**src/rtl/cpu_pkg.sv**
```systemverilog
`default_nettype none
// ============================================================================
//  Module   : cpu_pkg
//  Brief    : Shared CPU definitions: opcode values, fetch FSM states,
//             default widths and the two-byte opcode decode.
//  Revision : 1.0 - initial release
// ============================================================================
package cpu_pkg;

    localparam int c_ADDR_W_DEF = 8;
    localparam int c_DATA_W_DEF = 8;

    localparam logic [3:0] c_OP_NOP   = 4'h0;
    localparam logic [3:0] c_OP_LDI   = 4'h1;
    localparam logic [3:0] c_OP_JMP   = 4'h5;
    localparam logic [3:0] c_OP_JZ    = 4'h6;
    localparam logic [3:0] c_OP_JC    = 4'h7;
    localparam logic [3:0] c_OP_LOAD  = 4'h8;
    localparam logic [3:0] c_OP_STORE = 4'h9;

    typedef enum logic [1:0] {
        FETCH_OP  = 2'd0,
        FETCH_IMM = 2'd1,
        EXEC      = 2'd2
    } fetch_state_t;

    // Opcodes that carry a second byte (immediate, address or jump target)
    function automatic logic is_two_byte(input logic [3:0] op);
        logic r;
        case (op)
            c_OP_LDI, c_OP_JMP, c_OP_JZ, c_OP_JC, c_OP_LOAD, c_OP_STORE: r = 1'b1;
            default:                                                     r = 1'b0;
        endcase
        return r;
    endfunction

endpackage
`default_nettype wire

```
**src/rtl/instr_fetch_pc_counter.sv**
```systemverilog
`default_nettype none
// ============================================================================
//  Module   : pc_counter
//  Brief    : Program counter with load, increment (wrapping) and hold.
//             Load wins over increment.
//  Revision : 1.0 - initial release
// ============================================================================
module pc_counter #(
    parameter int ADDR_W = 8
) (
    input  logic              clk,
    input  logic              rst,
    input  logic              i_load,
    input  logic [ADDR_W-1:0] i_load_val,
    input  logic              i_inc,
    output logic [ADDR_W-1:0] o_pc
);

    logic [ADDR_W-1:0] r_pc_q;
    logic [ADDR_W-1:0] w_pc_d;

    // Next pc: jump target, natural wrap-around increment, or hold
    always_comb begin
        w_pc_d = r_pc_q;
        if (i_load) begin
            w_pc_d = i_load_val;
        end else if (i_inc) begin
            w_pc_d = r_pc_q + ADDR_W'(1);
        end
    end

    // pc register
    always_ff @(posedge clk) begin
        if (rst) begin
            r_pc_q <= '0;
        end else begin
            r_pc_q <= w_pc_d;
        end
    end

    assign o_pc = r_pc_q;

endmodule
`default_nettype wire

```
**src/rtl/instr_fetch.sv**
```systemverilog
`default_nettype none
// ============================================================================
//  Module   : instr_fetch
//  Brief    : Instruction fetch unit. Fetches a one- or two-byte instruction
//             from instruction memory, holds IR and immediate, and hands the
//             decoded fields to the control unit during a single EXEC cycle.
//  Revision : 1.0 - initial release
// ============================================================================
module instr_fetch
    import cpu_pkg::*;
#(
    parameter int ADDR_W = c_ADDR_W_DEF,
    parameter int DATA_W = c_DATA_W_DEF
) (
    input  logic              clk,
    input  logic              rst,
    output logic              imem_req,
    output logic [ADDR_W-1:0] imem_addr,
    input  logic              imem_ack,
    input  logic [DATA_W-1:0] imem_rdata,
    input  logic              pc_en,
    input  logic              pc_load,
    input  logic              ir_load,
    output logic [3:0]        opcode,
    output logic [1:0]        rd,
    output logic [1:0]        rs,
    output logic [DATA_W-1:0] imm,
    output logic              exec,
    output logic [ADDR_W-1:0] pc
);

    fetch_state_t      r_state_q;
    fetch_state_t      w_state_d;
    logic [DATA_W-1:0] r_ir_q;
    logic [DATA_W-1:0] w_ir_d;
    logic [DATA_W-1:0] r_imm_q;
    logic [DATA_W-1:0] w_imm_d;
    logic              w_pc_inc;
    logic              w_pc_load;
    logic [ADDR_W-1:0] w_jump_target;
    logic [ADDR_W-1:0] w_pc;

    // Jump target is the low ADDR_W bits of the immediate (zero-extended if wider)
    assign w_jump_target = ADDR_W'(r_imm_q);

    // Fetch sequencing: next state, IR/immediate capture and pc control
    always_comb begin
        w_state_d = r_state_q;
        w_ir_d    = r_ir_q;
        w_imm_d   = r_imm_q;
        w_pc_inc  = 1'b0;
        w_pc_load = 1'b0;
        case (r_state_q)
            FETCH_OP: begin
                // Without ir_load the returned byte is dropped and re-requested
                if (imem_ack && ir_load) begin
                    w_ir_d    = imem_rdata;
                    w_pc_inc  = 1'b1;
                    w_state_d = is_two_byte(imem_rdata[7:4]) ? FETCH_IMM : EXEC;
                end
            end
            FETCH_IMM: begin
                if (imem_ack) begin
                    w_imm_d   = imem_rdata;
                    w_pc_inc  = 1'b1;
                    w_state_d = EXEC;
                end
            end
            EXEC: begin
                // pc already points past this instruction, so pc_en only resumes fetch
                if (pc_load) begin
                    w_pc_load = 1'b1;
                    w_state_d = FETCH_OP;
                end else if (pc_en) begin
                    w_state_d = FETCH_OP;
                end
            end
            default: begin
                w_state_d = FETCH_OP;
            end
        endcase
    end

    // State, IR and immediate registers; reset abandons any instruction in flight
    always_ff @(posedge clk) begin
        if (rst) begin
            r_state_q <= FETCH_OP;
            r_ir_q    <= DATA_W'({c_OP_NOP, 4'b0000});
            r_imm_q   <= '0;
        end else begin
            r_state_q <= w_state_d;
            r_ir_q    <= w_ir_d;
            r_imm_q   <= w_imm_d;
        end
    end

    pc_counter #(
        .ADDR_W (ADDR_W)
    ) u_pc_counter (
        .clk        (clk),
        .rst        (rst),
        .i_load     (w_pc_load),
        .i_load_val (w_jump_target),
        .i_inc      (w_pc_inc),
        .o_pc       (w_pc)
    );

    // Request and exec are gated by reset so nothing leaks out while it is held
    assign imem_req  = ~rst & (r_state_q != EXEC);
    assign exec      = ~rst & (r_state_q == EXEC);
    assign imem_addr = w_pc;
    assign pc        = w_pc;

    assign opcode = r_ir_q[7:4];
    assign rd     = r_ir_q[3:2];
    assign rs     = r_ir_q[1:0];
    assign imm    = r_imm_q;

endmodule
`default_nettype wire

```
**config.mk**
```make
export PLATFORM = asap7
export DESIGN_NAME = instr_fetch
export DESIGN_NICKNAME = d
export VERILOG_FILES = /design/src/rtl/cpu_pkg.sv /design/src/rtl/instr_fetch_pc_counter.sv /design/src/rtl/instr_fetch.sv
export SDC_FILE = /design/constraint.sdc
export NUM_CORES = 1
export LEC_CHECK = 0
export BUFFER_PORTS_ARGS = -buffer_cell BUFx3_ASAP7_75t_R
export CAP_MARGIN = 20
export CORE_MARGIN = 2.5
export CORE_UTILIZATION = 50
export CORNER = TC
export DETAILED_ROUTE_END_ITERATION = 8
export GPL_TIMING_DRIVEN = 0
export PLACE_DENSITY = 0.87
export SLEW_MARGIN = 20
export SYNTH_ARGS = -nofsm -noshare
export SYNTH_HDL_FRONTEND = slang
export SYNTH_HIERARCHICAL = 1
export SYNTH_MINIMUM_KEEP_SIZE = 0
export SYNTH_SLANG_ARGS = --single-unit
```
**constraint.sdc**
```tcl
# times in ps, capacitances in fF
create_clock -name clk -period 445 [get_ports clk]
set_clock_uncertainty 5 [all_clocks]
set_input_delay 66.75 -clock clk [delete_from_list [all_inputs] [get_ports clk]]
set_output_delay 66.75 -clock clk [all_outputs]
set_load 2 [all_outputs]
```
==> impl_results.md, run 1 <==
* Critical Path AT at 365 ps
* Global routing's busiest layer: M2
* Worst hold path cell count at 2
* Routed WL at 445 um
* PwrDens at 5200 nW/um2
* Ant. Diodes at 0
* Fin Setup TNS at 0 ps
* Post-CTS Hold Fix Bufs at 0
* Slew @ Worst Pin at 69.3 ps
* GPL Wtd Cong at 0.488
* Grt ovf at 0
* Final critical-path required period at 315 ps
* Register area share after synthesis at 38.0%
* Post-DP HPWL at 386 um
* Final Hold Vio Count at 0
* PortBufs at 47
* Skew-Pair Late Insertion Delay at 53 ps
* Register area at 7.58 um2
* Worst Hold Class: in2reg
* Setup CP Type: reg2reg
* Multi-input gate area at 9.48 um2
* Critical Path End Type: flop
* VDD IR max at 1.92 mV
* Starting Density at 53.6%
* Netlist cell types at 29
* R2R cell count at 9
* Vias per cell at 5.95
* Outcome: finished, final reports clean
* Area grow syn2layout at 28.5%
* Cts bufs inserted at 3
* Clock Path Buffers at 2
* CTS tree: built
* Die Ht at 11.3 um
* Post-route DRC at 0
* Fill cells at 202
* Die Area at 128 um2
* Static leakage at 0.0264 uW
* Drt wl/cell at 1.72 um
* Ports at 48
* Layout cell share with drive strength beyond 1 at 47.7%
* M3 Usage GRT at 7.69%
* Unrepaired setup endpoints after global routing: no
* YS warnings at 33
* Routing usage on M2 at 8.28%
* Nets at 229
* Clk sinks at 26
* Relative slew slack at 78.3%
* Die Width at 11.3 um
* Core Area at 37.2 um2
* First-pass GRT wire length at 711 um
* Period Utilization, post-route at 70.7%
* Htree depth at 1
* Worst Setup Slack, final at 130 ps
* Max Clock Freq at 3180 MHz
* Post-CTS Setup Bufs at 0
* All-Layer GR Usage at 4.32%
* Flops & latches, synth at 26
* Drt first pass iters at 3
* DP Worst Slack at 120 ps
* Worst Setup Start Kind: flop
* # Max-Cap Violations at 0
* Mapped Area at 19.9 um2
* Setup Viol. Count Final at 0
* Total power at 133 uW
* Vias in the first global route at 1504
* Detail Route Antenna Nets at 0
* Syn_area_per_cell at 0.122 um2
* GR Util M4 at 3.93%
* DR iter-0 viols at 15
* Largest net degree at the start of global routing at 16
* CTS root buffer: BUFx2
* CTS clock-pin slew for the worst setup and hold paths at 46 ps
* Fin. max-slew vios at 0
* Cts repair resizes at 0
* Synth Net Count at 177
* DR vias at 1534
* Cell row count at 22
* Synth Instances at 163
* Data required time of the worst path at 496 ps
* Critical Path Fanout Max at 10
[cell type report]
class | instances | area share [%]
flip-flops and latches | 26 | 29.6
clock inverters | 1 | 0.285
repair buffers | 47 | 16.1
inverters | 34 | 5.81
multi-input cells | 88 | 37.0
plain buffers | 15 | 5.41
well taps | 44 | 5.01
clock buffers | 3 | 0.854
[metrics by stage]
stage                     std cells  hold WS (ps)  utilization [%]  cell area, um2
after floorplan                 163          56.5                -            19.9
after global placement          254          65.1             68.1            25.3
after detailed placement        254          65.4             68.1            25.3
after CTS                       258          16.7             68.8            25.6
after global routing            258          15.4             68.8            25.6
final                           258          17.4             68.8            25.6
[synth_stat cells, drive strengths merged]
cell type | number | area share [%]
AND3 | 6 | 2.6
AND4 | 2 | 1.0
AND2 | 3 | 1.3
INV | 34 | 7.5
OR2 | 4 | 1.8
NAND2 | 5 | 2.5
DFFHQN | 26 | 38
NOR3 | 1 | 0.80
BUF | 15 | 6.9
OA221 | 1 | 1.2
AOI21 | 2 | 1.2
NOR2 | 6 | 2.9
AO32 | 3 | 1.8
OR4 | 8 | 4.1
OR3 | 16 | 7.1
OA211 | 18 | 11
AOI221 | 1 | 1.0
AO21 | 3 | 1.3
OA21 | 3 | 1.5
AOI22 | 1 | 0.73
OA31 | 1 | 1.1
XNOR2 | 3 | 2.4
AO22 | 1 | 0.66
[cell families after synthesis]
group / synth area share [%]
compound gates: 21.0
xor+xnor: 2.41
buf+inv: 14.4
flops: 38.0
simple gates: 24.1
[worst paths after layout]
check | end | slack (ps) | startpoint
worst max-delay path | u_pc_counter/o_pc[4] | 130 | r_state_q[1]
worst min-delay path | u_pc_counter/o_pc[5] | 17 | rst
worst max register to register | u_pc_counter/o_pc[4] | 130 | r_state_q[1]
worst min register to register | u_pc_counter/o_pc[1] | 64 | imm[1]
[critical path, cell delays in order (launching register included)]
cell,delay [ps]
DFFHQNx1,62
BUFx6f,23
NAND2x2,18
BUFx12f,25
AO21x1,27
INVx1,21
INVx1,27
OR2x2,35
OR4x1,38
OA211x2,35
[layer usage]
layer	up-vias	wire, um
M1	649	-
M2	778	159
M5	0	17
M3	89	186
M4	18	81
M7	-	0
M6	0	0
[state kept, by name, indices dropped and copies added, names as in the netlist]
signal	flops
imm	8
r_ir_q	8
u_pc_counter/o_pc	8
r_state_q	2
[where the power goes]
part | switching [uW] | internal [uW] | leakage [uW] | total (uW)
combinational | 14.2 | 15.2 | 0.0204 | 29.5
sequential | 1.54 | 72.7 | 0.00576 | 74.3
clock | 21.6 | 8.00 | 0.000281 | 29.6
[placed cells by master (no fill, tap or decap), types with 4 or more instances in the layout]
cell / n
OR4x1: 8
INVx1: 34
OR3x1: 15
NAND2x1: 4
BUFx3: 49
OR2x2: 4
OA211x2: 18
AND3x1: 6
BUFx2: 14
DFFHQNx1: 26
NOR2x1: 5
Note: power is estimated with default switching activity, not from simulation.
==> run 2: changes to the inputs <==
- clock period: 445 -> 325 ps (I/O delays scaled with it)
==> run 2 against run 1 <==
Effect of this change:
- flip-flop and latch count stayed put
- maximum frequency rose by 2.4%
- non-clock buffer count grew 1
- via count increased by 0.33%
- clock power grew 37%
- sequential power grew 37%
- critical path depth unchanged
- largest cell class unchanged
- largest power group unchanged
- highest routed layer unchanged
==> impl_results.md, run 2 (same netlist as run 1, synthesis figures left out) <==
* Outcome: finished, final reports clean
* Most common cell after layout, fill and taps aside: BUFx3
* PortBufs at 47 (unchanged)
* Switching share of power at 28.0% (about the same)
* Finished Layout Cells at 259 (+0.39%)
* # Max-Cap Violations at 0 (unchanged)
* Data required time of the worst path at 375 ps (-120 ps)
* DR vias at 1539 (+0.33%)
* Die Ht at 11.3 um (unchanged)
* Seq pwr share at 55.6% (about the same)
* Ports at 48 (unchanged)
* Fill cells at 199 (-1.5%)
* Worst Hold Class: in2reg
* Clock Path Buffers at 2 (unchanged)
* Skew-Pair Late Insertion Delay at 53 ps (about the same)
* Period Utilization, post-route at 94.6% (+24 points)
* Grt ovf at 0 (unchanged)
* R2r startpoint: r_state_q[1]
* Hold EP: u_pc_counter/o_pc[5]
* Clock power share at 22.1% (about the same)
* Core Area at 37.2 um2 (unchanged)
* CTS clock-pin slew for the worst setup and hold paths at 47 ps (about the same)
* Gate power share at 22.2% (about the same)
* Slowest CP cell: DFFHQNx1
* Slowest stage delay, CP at 62 ps (about the same)
* Final critical-path required period at 307 ps (-7.36 ps)
* Relative slew slack at 78.4% (about the same)
* M4 wire len at 83 um (+2.5%)
* M2 Routed Length at 157 um (-1.3%)
* VDD IR max at 2.64 mV (+37%)
* CTS tree: built
* Unrepaired setup endpoints after global routing: no
* Post-CTS Setup Bufs at 0 (unchanged)
* R2R cell count at 9 (unchanged)
* Drt first pass iters at 3 (unchanged)
* Setup CP Type: reg2reg
* Reg2Reg Setup Slack at 18 ps (-113 ps)
* Setup Viol. Count Final at 0 (unchanged)
* GPL Wtd Cong at 0.488 (unchanged)
* Static leakage at 0.0265 uW (+0.38%)
* Cts bufs inserted at 3 (unchanged)
* Placed Cells at 254 (unchanged)
* Critical Path AT at 358 ps (-7 ps)
* Clk sinks at 26 (unchanged)
* Critical Path Fanout Max at 10 (unchanged)
* Cell row count at 22 (unchanged)
* Hold_sp: rst
* Largest net degree at the start of global routing at 16 (unchanged)
* Die Area at 128 um2 (unchanged)
* Worst Setup Slack, final at 17.6 ps (-113 ps)
* M3 WL at 189 um (+1.6%)
* Reg-to-reg endpoint: u_pc_counter/o_pc[4]
* Layout cell share with drive strength beyond 1 at 48.4% (+0.71 points)
* Net Sw Power at 51.2 uW (+37%)
* Max Clock Freq at 3250 MHz (+2.4%)
* Vias per cell at 5.94 (about the same)
* Worst Setup Start Kind: flop
* DR iter-0 viols at 40 (+25)
* Drt wl/cell at 1.73 um (about the same)
* Critical Path End Type: flop
* Fin. max-slew vios at 0 (unchanged)
* Die Width at 11.3 um (unchanged)
* CTS root buffer: BUFx2
* Routed WL at 447 um (+0.45%)
* DP Worst Slack at 11.3 ps (-109 ps)
* Fin Setup TNS at 0 ps (unchanged)
* Slew @ Worst Pin at 69.1 ps (-0.192 ps)
* Vias in the first global route at 1511 (+0.47%)
* Pint at 132 uW (+37%)
* Area grow syn2layout at 29.0%
* Final Hold Vio Count at 0 (unchanged)
* Nets at 230 (+0.44%)
* Detail Route Antenna Nets at 0 (unchanged)
* Worst hold path cell count at 3 (+1)
* Most frequent cells in the layout: 49 x BUFx3, 33 x INVx1, 26 x DFFHQNx1, 18 x OA211x2
* CP Cell Sequence: BUFx6f -> NAND2x2 -> BUFx12f -> AO21x1 -> INVx1 -> INVx2 -> OR2x2 -> OR4x1 -> OA211x2
* All-Layer GR Usage at 4.35% (+0.028 points)
* DR top layer: M5
* Post-DP HPWL at 386 um (unchanged)
* Post-route DRC at 0 (unchanged)
* PwrDens at 7110 nW/um2 (+37%)
* Htree depth at 1 (unchanged)
* First-pass GRT wire length at 715 um (+0.56%)
* Starting Density at 53.6% (unchanged)
* Ant. Diodes at 0 (unchanged)
==> run 2: final cells by class <==
cell class,count,area [um2],area share [%]
buffer,15,1.39,5.39
clock buffer,3,0.219,0.851
clock inverter,1,0.0729,0.284
inverter,34,1.50,5.84
multi-input combinational,88,9.48,36.9
sequential,26,7.58,29.5
tap,44,1.28,4.99
timing repair buffer,48,4.18,16.3
==> run 2: power by group through the flow <==
stage	Sequential (uW)	Clock, uW	Combinational (uW)
after floorplan	106	0	25.7
after global placement	106	0	40.5
after detailed placement	106	0	40.7
after CTS	102	41.2	41.1
after global routing	102	43.7	43.1
final	102	40.5	40.6
==> run 2: critical path, delay by kind of cell (launching register included) <==
family	cells	cell delay, ps
AO/OA/AOI/OAI	2	62
AND/OR/NAND/NOR	3	88
buffers and inverters	4	91
flip-flops	1	62
==> run 2: metal layers <==
layer / GRT usage, % / vias to the layer above
M3: 7.79 / 91
M7: 0 / -
M5: 1.50 / 0
M2: 8.22 / 779
M6: 0 / 0
M1: - / 651
M4: 4.02 / 18
==> run 2: stage by stage <==
stage / area (um2) / hold slack (ps) / utilization [%] / total power (uW)
4_1_cts: 25.7 / 14.8 / 69.0 / 184
5_1_grt: 25.7 / 14.5 / 69.1 / 189
3_5_place_dp: 25.3 / 64.1 / 68.1 / 147
2_1_floorplan: 19.9 / 38.5 / - / 132
3_3_place_gp: 25.3 / 64.0 / 68.1 / 147
6_report: 25.7 / 15.6 / 69.1 / 183
==> run 2: how the worst max path moves through the flow <==
| stage | from | to | slack, ps | cells past startpoint |
|---|---|---|---|---|
| 6_report | r_state_q[1] | u_pc_counter/o_pc[4] | 18 | 9 |
| 5_1_grt | r_state_q[1] | u_pc_counter/o_pc[4] | 8 | 9 |
| 4_1_cts | r_state_q[1] | u_pc_counter/o_pc[4] | 9 | 9 |
| 3_5_place_dp | r_state_q[1] | u_pc_counter/o_pc[4] | 11 | 9 |
| 3_3_place_gp | r_state_q[1] | u_pc_counter/o_pc[4] | 14 | 9 |
| 2_1_floorplan | r_state_q[1] | u_pc_counter/o_pc[4] | 31 | 9 |
==> run 2: what timing repair did <==
action                                  4_1_cts  5_1_grt
endpoints found under the hold margin         1        0
endpoints found under the setup margin        0        1
hold buffers                                  1        0
gates resized for setup                       0        1
==> run 3: changes to the inputs <==
- GPL_TIMING_DRIVEN: 0 -> 1
- RECOVER_POWER: default -> 100
- SETUP_SLACK_MARGIN: default -> 5.0
==> run 3 against run 2 <==
Effect of this change:
- maximum frequency increased by 3.6%
- register-to-register slack better by 36 ps
- non-clock buffer count shrank 12
- count of clock-buffer cells in the layout unchanged
- design area fell by 7.0%
- critical endpoint is now imem_req
- largest power group unchanged
==> impl_results.md, run 3 (same netlist as run 1, synthesis figures left out) <==
* Slowest CP cell: DFFHQNx1
* DR iter-0 viols at 41 (+2.5%)
* Grt ovf at 0 (unchanged)
* Most common cell after layout, fill and taps aside: BUFx2
* Worst Setup Start Kind: flop
* CP top delay family: buffers and inverters
* Unrepaired setup endpoints after global routing: no
* Cts bufs inserted at 3 (unchanged)
* Critical Path Fanout Max at 15 (+5)
* DP Worst Slack at 38.4 ps (+27.1 ps)
* Worst hold path cell count at 2 (-1)
* Period Utilization, post-route at 91.3% (-3.3 points)
* GPL Wtd Cong at 0.512 (+5.0%)
* Post-CTS Hold Fix Bufs at 0 (-1)
* Clock Path Buffers at 2 (unchanged)
* Placed Cells at 243 (-4.3%)
* CTS root buffer: BUFx2
* All-Layer GR Usage at 4.49% (+0.14 points)
* Core Area at 37.2 um2 (unchanged)
* Setup CP Type: reg2out
* Reg-to-reg endpoint: u_pc_counter/o_pc[4]
* Htree depth at 1 (unchanged)
* CP Cell Sequence: BUFx3 -> INVx1 -> OA21x2 -> BUFx2
* Setup Viol. Count Final at 0 (unchanged)
* Ports at 48 (unchanged)
* VDD IR max at 2.31 mV (-13%)
* Finished Layout Cells at 246 (-5.0%)
* R2r startpoint: r_state_q[1]
* Register area at 7.58 um2 (unchanged)
* Clk sinks at 26 (unchanged)
* Drt first pass iters at 4 (+1)
* Final Hold Vio Count at 0 (unchanged)
* Max Clock Freq at 3370 MHz (+3.6%)
* Slowest stage delay, CP at 63 ps (about the same)
* Critical Path End Type: output port
* Detail Route Antenna Nets at 0 (unchanged)
* Drt wl/cell at 1.91 um (+10%)
* Starting Density at 53.6% (unchanged)
* Die Width at 11.3 um (unchanged)
* Vias in the first global route at 1505 (-0.40%)
* Vias per cell at 6.46 (+8.8%)
* Hold_sp: rst
* Outcome: finished, final reports clean
* Routed WL at 469 um (+4.9%)
* DR vias at 1590 (+3.3%)
* R2R cell count at 7 (-2)
* Largest net degree at the start of global routing at 21 (+5)
* Final critical-path required period at 297 ps (-10.7 ps)
* Cell row count at 22 (unchanged)
* PortBufs at 47 (unchanged)
* Multi-input gate area at 9.42 um2 (-0.62%)
* # Max-Cap Violations at 0 (unchanged)
* Hold EP: u_pc_counter/o_pc[1]
* Static leakage at 0.0224 uW (-16%)
* Die Ht at 11.3 um (unchanged)
* Post-DP HPWL at 399 um (+3.4%)
* Skew-Pair Late Insertion Delay at 51 ps (-2 ps)
* Critical Path AT at 243 ps (-115 ps)
* Most frequent cells in the layout: 40 x BUFx2, 34 x INVx1, 26 x DFFHQNx1, 18 x OA211x2, 15 x OR3x1
* Fill cells at 221 (+11%)
* Layout cell share with drive strength beyond 1 at 44.1% (-4.3 points)
* Worst Hold Class: in2reg
* Post-route DRC at 0 (unchanged)
* M3 WL at 200 um (+5.8%)
* Worst Setup Slack, final at 28.3 ps (+10.7 ps)
* Data required time of the worst path at 271 ps (-104 ps)
* Fin Setup TNS at 0 ps (unchanged)
* WP buf/inv at 3 (-1)
* Relative slew slack at 68.4% (-10 points)
* PwrDens at 7300 nW/um2 (+2.6%)
* Die Area at 128 um2 (unchanged)
* Nets at 218 (-5.2%)
* CTS tree: built
* Cts repair resizes at 0 (unchanged)
* CTS clock-pin slew for the worst setup and hold paths at 43 ps (-4 ps)
* Reg2Reg Setup Slack at 54 ps (+36 ps)
* M4 wire len at 78 um (-6.0%)
* Post-CTS Setup Bufs at 0 (unchanged)
* M2 Routed Length at 173 um (+10%)
* Slew @ Worst Pin at 101 ps (+32.0 ps)
* WHS at 1.81 ps (-13.8 ps)
* Ant. Diodes at 0 (unchanged)
* Fin. max-slew vios at 0 (unchanged)
* First-pass GRT wire length at 736 um (+2.9%)
* Area grow syn2layout at 20.0%
run 3: cell types whose count changed in the layout (fill, tap and decap cells not counted), sizes merged:
cell,delta
INV,-1
BUF,-12
run 3: where the power goes:
| group | leakage [uW] | switching, uW | internal [uW] |
|---|---|---|---|
| registers | 0.00576 | 1.93 | 99.6 |
| clock network | 0.000205 | 27.2 | 9.71 |
| logic | 0.0164 | 19.2 | 16.8 |
run 3: cell type report:
type | instances | share of cell area [%]
well taps | 44 | 5.37
inverters | 34 | 6.22
clock buffers | 3 | 0.915
repair buffers | 51 | 16.4
multi-input cells | 88 | 39.4
flip-flops and latches | 26 | 31.7
run 3: layer usage:
layer | up-vias | part of all wire [%] | GRT usage [%]
M1 | 626 | - | -
M2 | 829 | 37 | 8.47
M3 | 118 | 43 | 8.25
M4 | 17 | 17 | 4.25
M5 | 0 | 3.6 | 1.21
M6 | 0 | 0 | 0
M7 | - | 0 | 0
run 3: how the worst max path moves through the flow:
| stage | start | end | slack, ps | cells past startpoint |
|---|---|---|---|---|
| after floorplan | r_state_q[1] | u_pc_counter/o_pc[4] | 31 | 9 |
| after global placement | ir_load | u_pc_counter/o_pc[4] | 46 | 8 |
| after detailed placement | ir_load | u_pc_counter/o_pc[4] | 38 | 8 |
| after CTS | r_state_q[0] | imem_req | 29 | 4 |
| after global routing | r_state_q[0] | imem_req | 18 | 4 |
| final | r_state_q[0] | imem_req | 28 | 4 |
run 3: metrics by stage:
| step | total power (uW) | area (um2) | utilization, % |
|---|---|---|---|
| global route | 179 | 23.9 | 64.3 |
| finish | 174 | 23.9 | 64.3 |
| global placement | 144 | 24.3 | 65.3 |
| detailed placement | 145 | 24.3 | 65.3 |
| CTS | 177 | 24.5 | 65.9 |
| floorplan | 132 | 19.9 | - |
